### src/rtl/dram_addr_demux_if.sv
// DRAM strobe/address pin bundle plus the decoded access/refresh outputs.
interface dram_addr_demux_if #(
   parameter int AW = 8
);
   logic            nras;
   logic            ncas;
   logic            nwe;
   logic [AW-1:0]   ma;
   logic [2*AW-1:0] addr;
   logic            acc_valid;
   logic            acc_write;
   logic            page_hit;
   logic            refresh;
   logic [AW-1:0]   refresh_row;
   logic            proto_err;

   modport master (
      output nras, ncas, nwe, ma,
      input  addr, acc_valid, acc_write, page_hit, refresh, refresh_row, proto_err
   );

   modport slave (
      input  nras, ncas, nwe, ma,
      output addr, acc_valid, acc_write, page_hit, refresh, refresh_row, proto_err
   );
endinterface

### src/rtl/dram_addr_demux.sv
// Snoops asynchronous DRAM strobes and rebuilds {row,col} accesses, refreshes and protocol errors.
//   state | meaning
//   IDLE  | RAS high, waiting for a RAS fall
//   ROW   | row latched, waiting for a CAS fall or RAS rise
//   COL   | column captured, CAS low
//   HOLD  | CBR refresh or bad strobe cycle, waiting for RAS rise
module dram_addr_demux #(
   parameter int AW          = 8,
   parameter int SYNC_STAGES = 2   // legal 2..4
) (
   input logic               clk,
   input logic               rst_n,
   dram_addr_demux_if.slave  bus
);

   typedef enum logic [1:0] {IDLE, ROW, COL, HOLD} state_t;

   state_t state, state_nxt;

   // Sync stages [SYNC_STAGES-1:0]; bit SYNC_STAGES is the edge-detect reference.
   logic [SYNC_STAGES:0]   ras_sh;
   logic [SYNC_STAGES:0]   cas_sh;
   logic [SYNC_STAGES-1:0] nwe_sh;
   logic [AW-1:0]          ma_sh [SYNC_STAGES];

   logic            ras_fall, ras_rise, cas_fall, cas_rise, cas_low;
   logic            nwe_cur;
   logic [AW-1:0]   ma_cur;

   logic            acc_fire, cbr_fire, ror_fire, err_fire, row_ld;

   logic [AW-1:0]   row_q;
   logic [AW-1:0]   cbr_cnt;
   logic            cas_seen;
   logic [2*AW-1:0] addr_q;
   logic            acc_valid_q, acc_write_q, page_hit_q, refresh_q, proto_err_q;
   logic [AW-1:0]   refresh_row_q;

   always_ff @(posedge clk or negedge rst_n) begin
      if (!rst_n) begin
         ras_sh <= '1;
         cas_sh <= '1;
         nwe_sh <= '1;
         for (int i = 0; i < SYNC_STAGES; i++) ma_sh[i] <= '0;
      end else begin
         ras_sh   <= {ras_sh[SYNC_STAGES-1:0], bus.nras};
         cas_sh   <= {cas_sh[SYNC_STAGES-1:0], bus.ncas};
         nwe_sh   <= {nwe_sh[SYNC_STAGES-2:0], bus.nwe};
         ma_sh[0] <= bus.ma;
         for (int i = 1; i < SYNC_STAGES; i++) ma_sh[i] <= ma_sh[i-1];
      end
   end

   assign ras_fall = ras_sh[SYNC_STAGES]  & ~ras_sh[SYNC_STAGES-1];
   assign ras_rise = ~ras_sh[SYNC_STAGES] &  ras_sh[SYNC_STAGES-1];
   assign cas_fall = cas_sh[SYNC_STAGES]  & ~cas_sh[SYNC_STAGES-1];
   assign cas_rise = ~cas_sh[SYNC_STAGES] &  cas_sh[SYNC_STAGES-1];
   assign cas_low  = ~cas_sh[SYNC_STAGES-1];
   assign nwe_cur  = nwe_sh[SYNC_STAGES-1];
   assign ma_cur   = ma_sh[SYNC_STAGES-1];

   always_ff @(posedge clk or negedge rst_n) begin
      if (!rst_n) state <= IDLE;
      else        state <= state_nxt;
   end

   always_comb begin
      state_nxt = state;
      case (state)
         IDLE: if (ras_fall) state_nxt = (cas_low) ? HOLD : ROW;
         ROW:  if (ras_rise) state_nxt = IDLE;
               else if (cas_fall) state_nxt = COL;
         COL:  if (ras_rise) state_nxt = IDLE;
               else if (cas_rise) state_nxt = ROW;
         HOLD: if (ras_rise) state_nxt = IDLE;
         default: state_nxt = IDLE;
      endcase
   end

   // A RAS rise in ROW wins over a coincident CAS fall: the access is incomplete.
   always_comb begin
      acc_fire = 1'b0;
      cbr_fire = 1'b0;
      ror_fire = 1'b0;
      err_fire = 1'b0;
      row_ld   = 1'b0;
      case (state)
         IDLE: if (ras_fall) begin
            if (cas_fall)     err_fire = 1'b1;
            else if (cas_low) cbr_fire = 1'b1;
            else              row_ld   = 1'b1;
         end
         ROW: if (ras_rise)      ror_fire = ~cas_seen;
              else if (cas_fall) acc_fire = 1'b1;
         default: ;
      endcase
   end

   always_ff @(posedge clk or negedge rst_n) begin
      if (!rst_n) begin
         row_q         <= '0;
         cbr_cnt       <= '0;
         cas_seen      <= 1'b0;
         addr_q        <= '0;
         acc_valid_q   <= 1'b0;
         acc_write_q   <= 1'b0;
         page_hit_q    <= 1'b0;
         refresh_q     <= 1'b0;
         refresh_row_q <= '0;
         proto_err_q   <= 1'b0;
      end else begin
         acc_valid_q <= acc_fire;
         refresh_q   <= cbr_fire | ror_fire;
         proto_err_q <= err_fire;
         if (row_ld) begin
            row_q    <= ma_cur;
            cas_seen <= 1'b0;
         end
         if (acc_fire) begin
            addr_q      <= {row_q, ma_cur};
            acc_write_q <= ~nwe_cur;
            page_hit_q  <= cas_seen;
            cas_seen    <= 1'b1;
         end
         if (cbr_fire) begin
            refresh_row_q <= cbr_cnt;
            cbr_cnt       <= cbr_cnt + 1'b1;
         end
         if (ror_fire) refresh_row_q <= row_q;
      end
   end

   assign bus.addr        = addr_q;
   assign bus.acc_valid   = acc_valid_q;
   assign bus.acc_write   = acc_write_q;
   assign bus.page_hit    = page_hit_q;
   assign bus.refresh     = refresh_q;
   assign bus.refresh_row = refresh_row_q;
   assign bus.proto_err   = proto_err_q;

endmodule

### src/flat_wrapper.sv
// flat-port wrapper written by rule: the top's interface ports become plain ports
module dram_addr_demux_flat 
#(
   parameter int AW          = 8,
   parameter int SYNC_STAGES = 2                
)
  (clk, rst_n, bus_nras, bus_ncas, bus_nwe, bus_ma, bus_addr, bus_acc_valid, bus_acc_write, bus_page_hit, bus_refresh, bus_refresh_row, bus_proto_err);
  dram_addr_demux_if #(.AW(AW)) bus_i ();
  input logic clk;
  input logic rst_n;
  input wire logic [$bits(bus_i.nras)-1:0] bus_nras;
  input wire logic [$bits(bus_i.ncas)-1:0] bus_ncas;
  input wire logic [$bits(bus_i.nwe)-1:0] bus_nwe;
  input wire logic [$bits(bus_i.ma)-1:0] bus_ma;
  output wire logic [$bits(bus_i.addr)-1:0] bus_addr;
  output wire logic [$bits(bus_i.acc_valid)-1:0] bus_acc_valid;
  output wire logic [$bits(bus_i.acc_write)-1:0] bus_acc_write;
  output wire logic [$bits(bus_i.page_hit)-1:0] bus_page_hit;
  output wire logic [$bits(bus_i.refresh)-1:0] bus_refresh;
  output wire logic [$bits(bus_i.refresh_row)-1:0] bus_refresh_row;
  output wire logic [$bits(bus_i.proto_err)-1:0] bus_proto_err;
  assign bus_i.nras = bus_nras;
  assign bus_i.ncas = bus_ncas;
  assign bus_i.nwe = bus_nwe;
  assign bus_i.ma = bus_ma;
  assign bus_addr = bus_i.addr;
  assign bus_acc_valid = bus_i.acc_valid;
  assign bus_acc_write = bus_i.acc_write;
  assign bus_page_hit = bus_i.page_hit;
  assign bus_refresh = bus_i.refresh;
  assign bus_refresh_row = bus_i.refresh_row;
  assign bus_proto_err = bus_i.proto_err;
  dram_addr_demux #(.AW(AW), .SYNC_STAGES(SYNC_STAGES)) u_core (.clk(clk), .rst_n(rst_n), .bus(bus_i));
endmodule
### config.mk
export PLATFORM = asap7
export DESIGN_NAME = dram_addr_demux_flat
export DESIGN_NICKNAME = d
export VERILOG_FILES = /design/src/rtl/dram_addr_demux_if.sv /design/src/rtl/dram_addr_demux.sv /design/src/flat_wrapper.sv
export SDC_FILE = /design/constraint.sdc
export NUM_CORES = 1
export LEC_CHECK = 0
export BUFFER_PORTS_ARGS = -buffer_cell BUFx2_ASAP7_75t_R
export CORE_MARGIN = 1
export CORE_UTILIZATION = 30
export CORNER = TC
export DETAILED_ROUTE_END_ITERATION = 10
export MAX_ROUTING_LAYER = M5
export PLACE_DENSITY = 0.59
export RECOVER_POWER = 50
export SLEW_MARGIN = 20
export SYNTH_ARGS = -nofsm -noshare
export SYNTH_HDL_FRONTEND = slang
export SYNTH_SLANG_ARGS = --single-unit
### constraint.sdc
# times in ps, capacitances in fF
create_clock -name clk -period 350 [get_ports clk]
set_clock_uncertainty 20 [all_clocks]
set_input_delay 70 -clock clk [delete_from_list [all_inputs] [get_ports clk]]
set_output_delay 70 -clock clk [all_outputs]
set_load 5 [all_outputs]
---- Yosys cells after proc, flatten, opt, wreduce, memory -nomap -nowiden ----
Index checks and enable logic that the tools add are counted.
storage, ports and cells
  flip-flop bits (word level) ............. 72
  latch bits .............................. 0
  RAM bits ................................ 0
  memory bits (read-only) ................. 0
  input bits .............................. 13
  output and inout bits ................... 29
  word-level logic and storage cells ...... 66
  memories kept ........................... 0
operators by class
  add/subtract/negate cells ............... 1
  multipliers ............................. 0
  divide/modulo/power cells ............... 0
  $lt $le $gt $ge ......................... 0
  equal/unequal tests ..................... 7
  shifts and indexed selects .............. 0
  multiplexer cells ....................... 27
  bitwise logic cells ..................... 11
  reductions and logical operators ........ 4
operators with widths
  cell                 number
  $mux 1               17
  $mux 8               2
  $mux 2               7
  $add 8x1->8 const B  1
  $pmux 2 s4           1
  $ne 3x1->1 const B   2
  $not 1->1            6
  $and 1x1->1          4
  $eq 2x2->1 const B   2
  $ne 2x1->1 const B   2
  $reduce_and 4->1     1
  $reduce_bool 2->1    2
  $eq 2x1->1 const B   1
  $logic_not 2->1      1
  $or 1x1->1           1

---- Depth between registers and ports, before layout ----
  word-level depth ........................ 7
  gate-level depth with buffers ........... 7
  gate-level depth less buffers ........... 4

---- Worst setup path after synthesis ----
No wires, ideal clock.
  kind .................................... register to register
  start point ............................. register u_core.state[1]
  end point ............................... register u_core.addr_q[10], in the netlist u_core.bus.addr[10]
  library setup time ...................... 25.6 ps
  arrival ................................. 228.1 ps
  data required time ...................... 304.4 ps
  setup slack ............................. 76.3 ps
  stages on the path, launching flop included .. 7
  path buffers ............................ 2
  period minus slack after synthesis ...... 273.7 ps
  cells stage by stage .................... DFFASRHQNx1 -> INVx1 -> OR4x1 -> BUFx3 -> BUFx3 -> OA21x2 -> AOI21x1
between the ends
  longest elaborated chain between the ends .. 2
RTL lines
  what                    line                    text
  start, declared         dram_addr_demux.sv:18   state_t state, state_nxt;
  start signal, assigned  dram_addr_demux.sv:64   else state <= state_nxt;
  $eq 2x1->1              dram_addr_demux.sv:87   case (state)
  $mux 1                  dram_addr_demux.sv:87
  end signal, assigned    dram_addr_demux.sv:120  addr_q <= {row_q, ma_cur};
  end, declared           dram_addr_demux.sv:35   logic [2*AW-1:0] addr_q;
No other way between the ends.
A chain may end at the register's enable or synchronous reset.

---- Worst setup path after layout ----
  start point ............................. register u_core.state[1]
  end point ............................... register u_core.acc_write_q, in the netlist u_core.bus.acc_write
between the ends
  longest elaborated chain between the ends .. 2
RTL lines
  what                  line                    text
  $eq 2x1->1            dram_addr_demux.sv:87
  $mux 1                dram_addr_demux.sv:87
  end signal, assigned  dram_addr_demux.sv:121  acc_write_q <= ~nwe_cur;
  end, declared         dram_addr_demux.sv:36   logic acc_valid_q, acc_write_q, page_hit_q, refresh_q, proto_err_q;
No other way between the ends.

==> impl_metrics.tcl <==
set metrics [dict create \
    outcome "finished, final reports clean" \
    layout.filler_cells 687 \
    cap_viol_max_count 0 \
    core_area_sq_um 137.3 \
    postSynthCellCount 239 \
    slew_viol_final 0 \
    die_area_sq_um 192.7 \
    timing.hold.worst.class "in -> reg" \
    dp_slack_ps 45.93 \
    setup_slack_ps 41.87 \
    nNetsFinal 390 \
    clock_path_buffers 2 \
    number_of_vias_after_detailed_routing 2613 \
    fp-row-count 43 \
    highest_cell_delay_on_the_worst_timing_path_ps 80 \
    viasPerCell 5.619 \
    cp_cell_sequence "INVx1 -> OR4x1 -> NOR2x1 -> BUFx3 -> OA21x2" \
    netlist_area_before_placement_sq_um 42.36 \
    synth_area_per_cell_sq_um 0.1772 \
    cellLeakagePower_uw 0.03233 \
    pin_count_of_the_biggest_net_entering_global_routing 33 \
    floorplan.die.height_um 13.88 \
    first_global_vias 2422 \
    detail_route.iter0.violations 79 \
    report.final.hold_viol_count 0 \
    ant_nets 0 \
    antenna-diode-count 0 \
    ys_ff_latch 72 \
    cell_int_power_uw 488.3 \
    setup.worst_path.start_class "flip-flop" \
    dr.max_layer_used "M5" \
    post_synth_num_cell_types 28 \
    grt_setup_unrepaired "false" \
    initial_core_util 0.3085 \
    drive_gt1_frac 0.3404 \
    io-pin-count 42 \
    finalCriticalPeriod_ps 308.1 \
    area.growth.synth_to_final_pct 25.82 \
    crit_buf_inv 2 \
    endpoint_kind "flip-flop" \
    post_cts_hold_buffer_count 12 \
    wl_m2_um 300 \
    grt_util_all_layers 0.06663 \
    timing_worst_slew_pin_value_ps 141.8 \
    arrival_ps 336 \
    die_width_um 13.88 \
    post-dp-hpwl_um 555.1 \
    clock_insertion_delay_at_the_later_pin_of_the_skew_report_ps 62 \
    clkSlewWorstSetupHoldPaths_ps 22 \
    cts.root.buffer_cell "BUFx4_ASAP7_75t_R" \
    wp_data_required_ps 378 \
    synth-warning-count 1 \
    fin_crit_sh 0.8804 \
    avgRoutedWirePerCell_um 1.624 \
    slew-limit-headroom 0.5568 \
    power.combinational.fraction 0.359 \
    worst_case_hold_slack_ps 4.078 \
    final_core_utilization 0.3881 \
    globalplace.congestion 0.5573 \
    swShare 0.3778 \
    clkSinkCount 72 \
    ctsHtreeMaxLevel 3 \
    gr-total-overflow 0 \
    maxClockFrequency_mhz 3245 \
    power.sequential.fraction 0.464 \
    crit_family "simple AND/OR/NAND/NOR gates" \
    tritoncts "done" \
    io_buffers 41 \
    clock_power_share 0.177 \
    cts-buffers-inserted 9 \
    postCtsSetupRepairBufs 0 \
    final-setup-viol-count 0 \
    power_switching_uw 296.4 \
    grt_first_pass_wirelength_mm 1.226 \
    powerDensity_nw_per_um2 14730 \
    detail_route.first_pass.iterations 4 \
    crit_fanout 12 \
    drt_drc_violations_left 0 \
    irDropWorstVdd_v 0.002878 \
    postCtsResizedCells 0 \
    path_class "reg -> reg" \
    master_of_the_slowest_instance_on_the_critical_path "DFFASRHQNx1_ASAP7_75t_R" \
    tns_ps 0 \
    routed_wire_length_um 755 \
    synth-seq-area-share 0.6444 \
    m3WireLength_um 378 \
    m4_length_um 41 \
]
metal layers:
layer  global-route usage  up-vias
M2                 0.1092     1493
M4                0.01744       42
M6                      -        0
M7                      -        -
M1                      -      964
M5                0.02419        0
M3                 0.1007      114
cells by family after synthesis:
group,Yosys count,share of synthesized area
compound gates,65,0.1783
xor+xnor,7,0.02651
buf+inv,60,0.07470
flops,72,0.6444
other cells,1,0.001033
simple gates,34,0.07504
final timing paths:
path	from	endpoint	slack, ps	depth (start not counted)
max	u_core.state[1]	u_core.bus.acc_write	42	5
min	bus_ma[3]	u_core.ma_sh[11]	4	2
max reg2reg	u_core.state[1]	u_core.bus.acc_write	42	5
min reg2reg	u_core.ma_sh[12]	u_core.ma_cur[4]	22	1
max in group asynchronous	rst_n	u_core.nwe_sh[0]	159	3
min in group asynchronous	rst_n	u_core.state[1]	13	2
placed cells by master, fill, tap and decap left out, types with 2 or more instances in the layout:
cell type / netlist / layout
BUFx2_ASAP7_75t_R: 6 / 63
NOR2x1_ASAP7_75t_R: 3 / 3
OR5x1_ASAP7_75t_R: 2 / 2
NAND2x1_ASAP7_75t_R: 3 / 3
OR4x1_ASAP7_75t_R: 3 / 3
AOI21x1_ASAP7_75t_R: 24 / 24
OAI21x1_ASAP7_75t_R: 9 / 9
TIEHIx1_ASAP7_75t_R: 1 / 72
BUFx4_ASAP7_75t_R: 0 / 9
OA22x2_ASAP7_75t_R: 7 / 7
XNOR2x2_ASAP7_75t_R: 2 / 2
BUFx3_ASAP7_75t_R: 3 / 5
DFFASRHQNx1_ASAP7_75t_R: 72 / 72
XOR2x2_ASAP7_75t_R: 5 / 5
OR3x1_ASAP7_75t_R: 7 / 7
AND2x2_ASAP7_75t_R: 12 / 12
INVx1_ASAP7_75t_R: 47 / 49
OA21x2_ASAP7_75t_R: 20 / 20
power groups by stage:
| stage | clock network (uW) | logic [uW] | registers, uW |
|---|---|---|---|
| floorplan | 0 | 217 | 359 |
| global placement | 0 | 279 | 372 |
| detailed placement | 0 | 281 | 372 |
| CTS | 142 | 285 | 366 |
| global route | 149 | 296 | 370 |
| finish | 139 | 281 | 364 |
layout make-up:
type / instances / area, sq um / share of cell area
Timing Repair Buffer: 67 / 5.030 / 0.09439
Tie cell: 72 / 3.149 / 0.05910
Clock buffer: 12 / 1.239 / 0.02326
Multi-Input combinational cell: 106 / 11.85 / 0.2224
Clock inverter: 1 / 0.07290 / 0.001368
Sequential cell: 72 / 27.29 / 0.5122
Tap cell: 86 / 2.508 / 0.04706
Inverter: 49 / 2.143 / 0.04022
metrics by stage:
| step | cell area, sq um | total power [uW] | cells |
|---|---|---|---|
| floorplan | 45.46 | 575.9 | 310 |
| global placement | 50.78 | 651.2 | 434 |
| detailed placement | 50.78 | 653.7 | 434 |
| CTS | 52.97 | 792.7 | 459 |
| global route | 53.29 | 815.2 | 465 |
| finish | 53.29 | 784.7 | 465 |
cell usage after synthesis:
master | count | share of area
INVx2_ASAP7_75t_R | 2 | 0.0028
AND5x1_ASAP7_75t_R | 1 | 0.0028
OA211x2_ASAP7_75t_R | 1 | 0.0028
OR3x1_ASAP7_75t_R | 7 | 0.014
OR4x1_ASAP7_75t_R | 3 | 0.0072
TIEHIx1_ASAP7_75t_R | 1 | 0.0010
AND3x1_ASAP7_75t_R | 1 | 0.0021
AND4x1_ASAP7_75t_R | 1 | 0.0024
AO32x1_ASAP7_75t_R | 1 | 0.0028
OA21x2_ASAP7_75t_R | 20 | 0.048
OAI21x1_ASAP7_75t_R | 9 | 0.025
NAND2x1_ASAP7_75t_R | 3 | 0.0062
OA222x2_ASAP7_75t_R | 1 | 0.0041
AO21x1_ASAP7_75t_R | 1 | 0.0021
BUFx6f_ASAP7_75t_R | 2 | 0.0069
DFFASRHQNx1_ASAP7_75t_R | 72 | 0.64
XOR2x2_ASAP7_75t_R | 5 | 0.019
INVx1_ASAP7_75t_R | 47 | 0.049
OA22x2_ASAP7_75t_R | 7 | 0.024
OR5x1_ASAP7_75t_R | 2 | 0.0055
AND2x2_ASAP7_75t_R | 12 | 0.025
XNOR2x2_ASAP7_75t_R | 2 | 0.0076
NAND2x2_ASAP7_75t_R | 1 | 0.0034
OAI22x1_ASAP7_75t_R | 1 | 0.0034
BUFx2_ASAP7_75t_R | 6 | 0.010
NOR2x1_ASAP7_75t_R | 3 | 0.0062
AOI21x1_ASAP7_75t_R | 24 | 0.066
BUFx3_ASAP7_75t_R | 3 | 0.0062
flip-flops by register name, indices dropped and copies added, names as in the netlist:
name                    cells
u_core.bus.refresh_row      8
u_core.bus.page_hit         1
u_core.ma_sh                8
u_core.cas_sh               3
u_core.row_q                8
u_core.bus.proto_err        1
u_core.bus.addr            16
u_core.bus.acc_write        1
u_core.ma_cur               8
u_core.bus.acc_valid        1
u_core.cbr_cnt              8
u_core.nwe_sh               2
u_core.bus.refresh          1
u_core.cas_seen             1
u_core.ras_sh               3
u_core.state                2
Note: power is estimated with default switching activity, not from simulation.
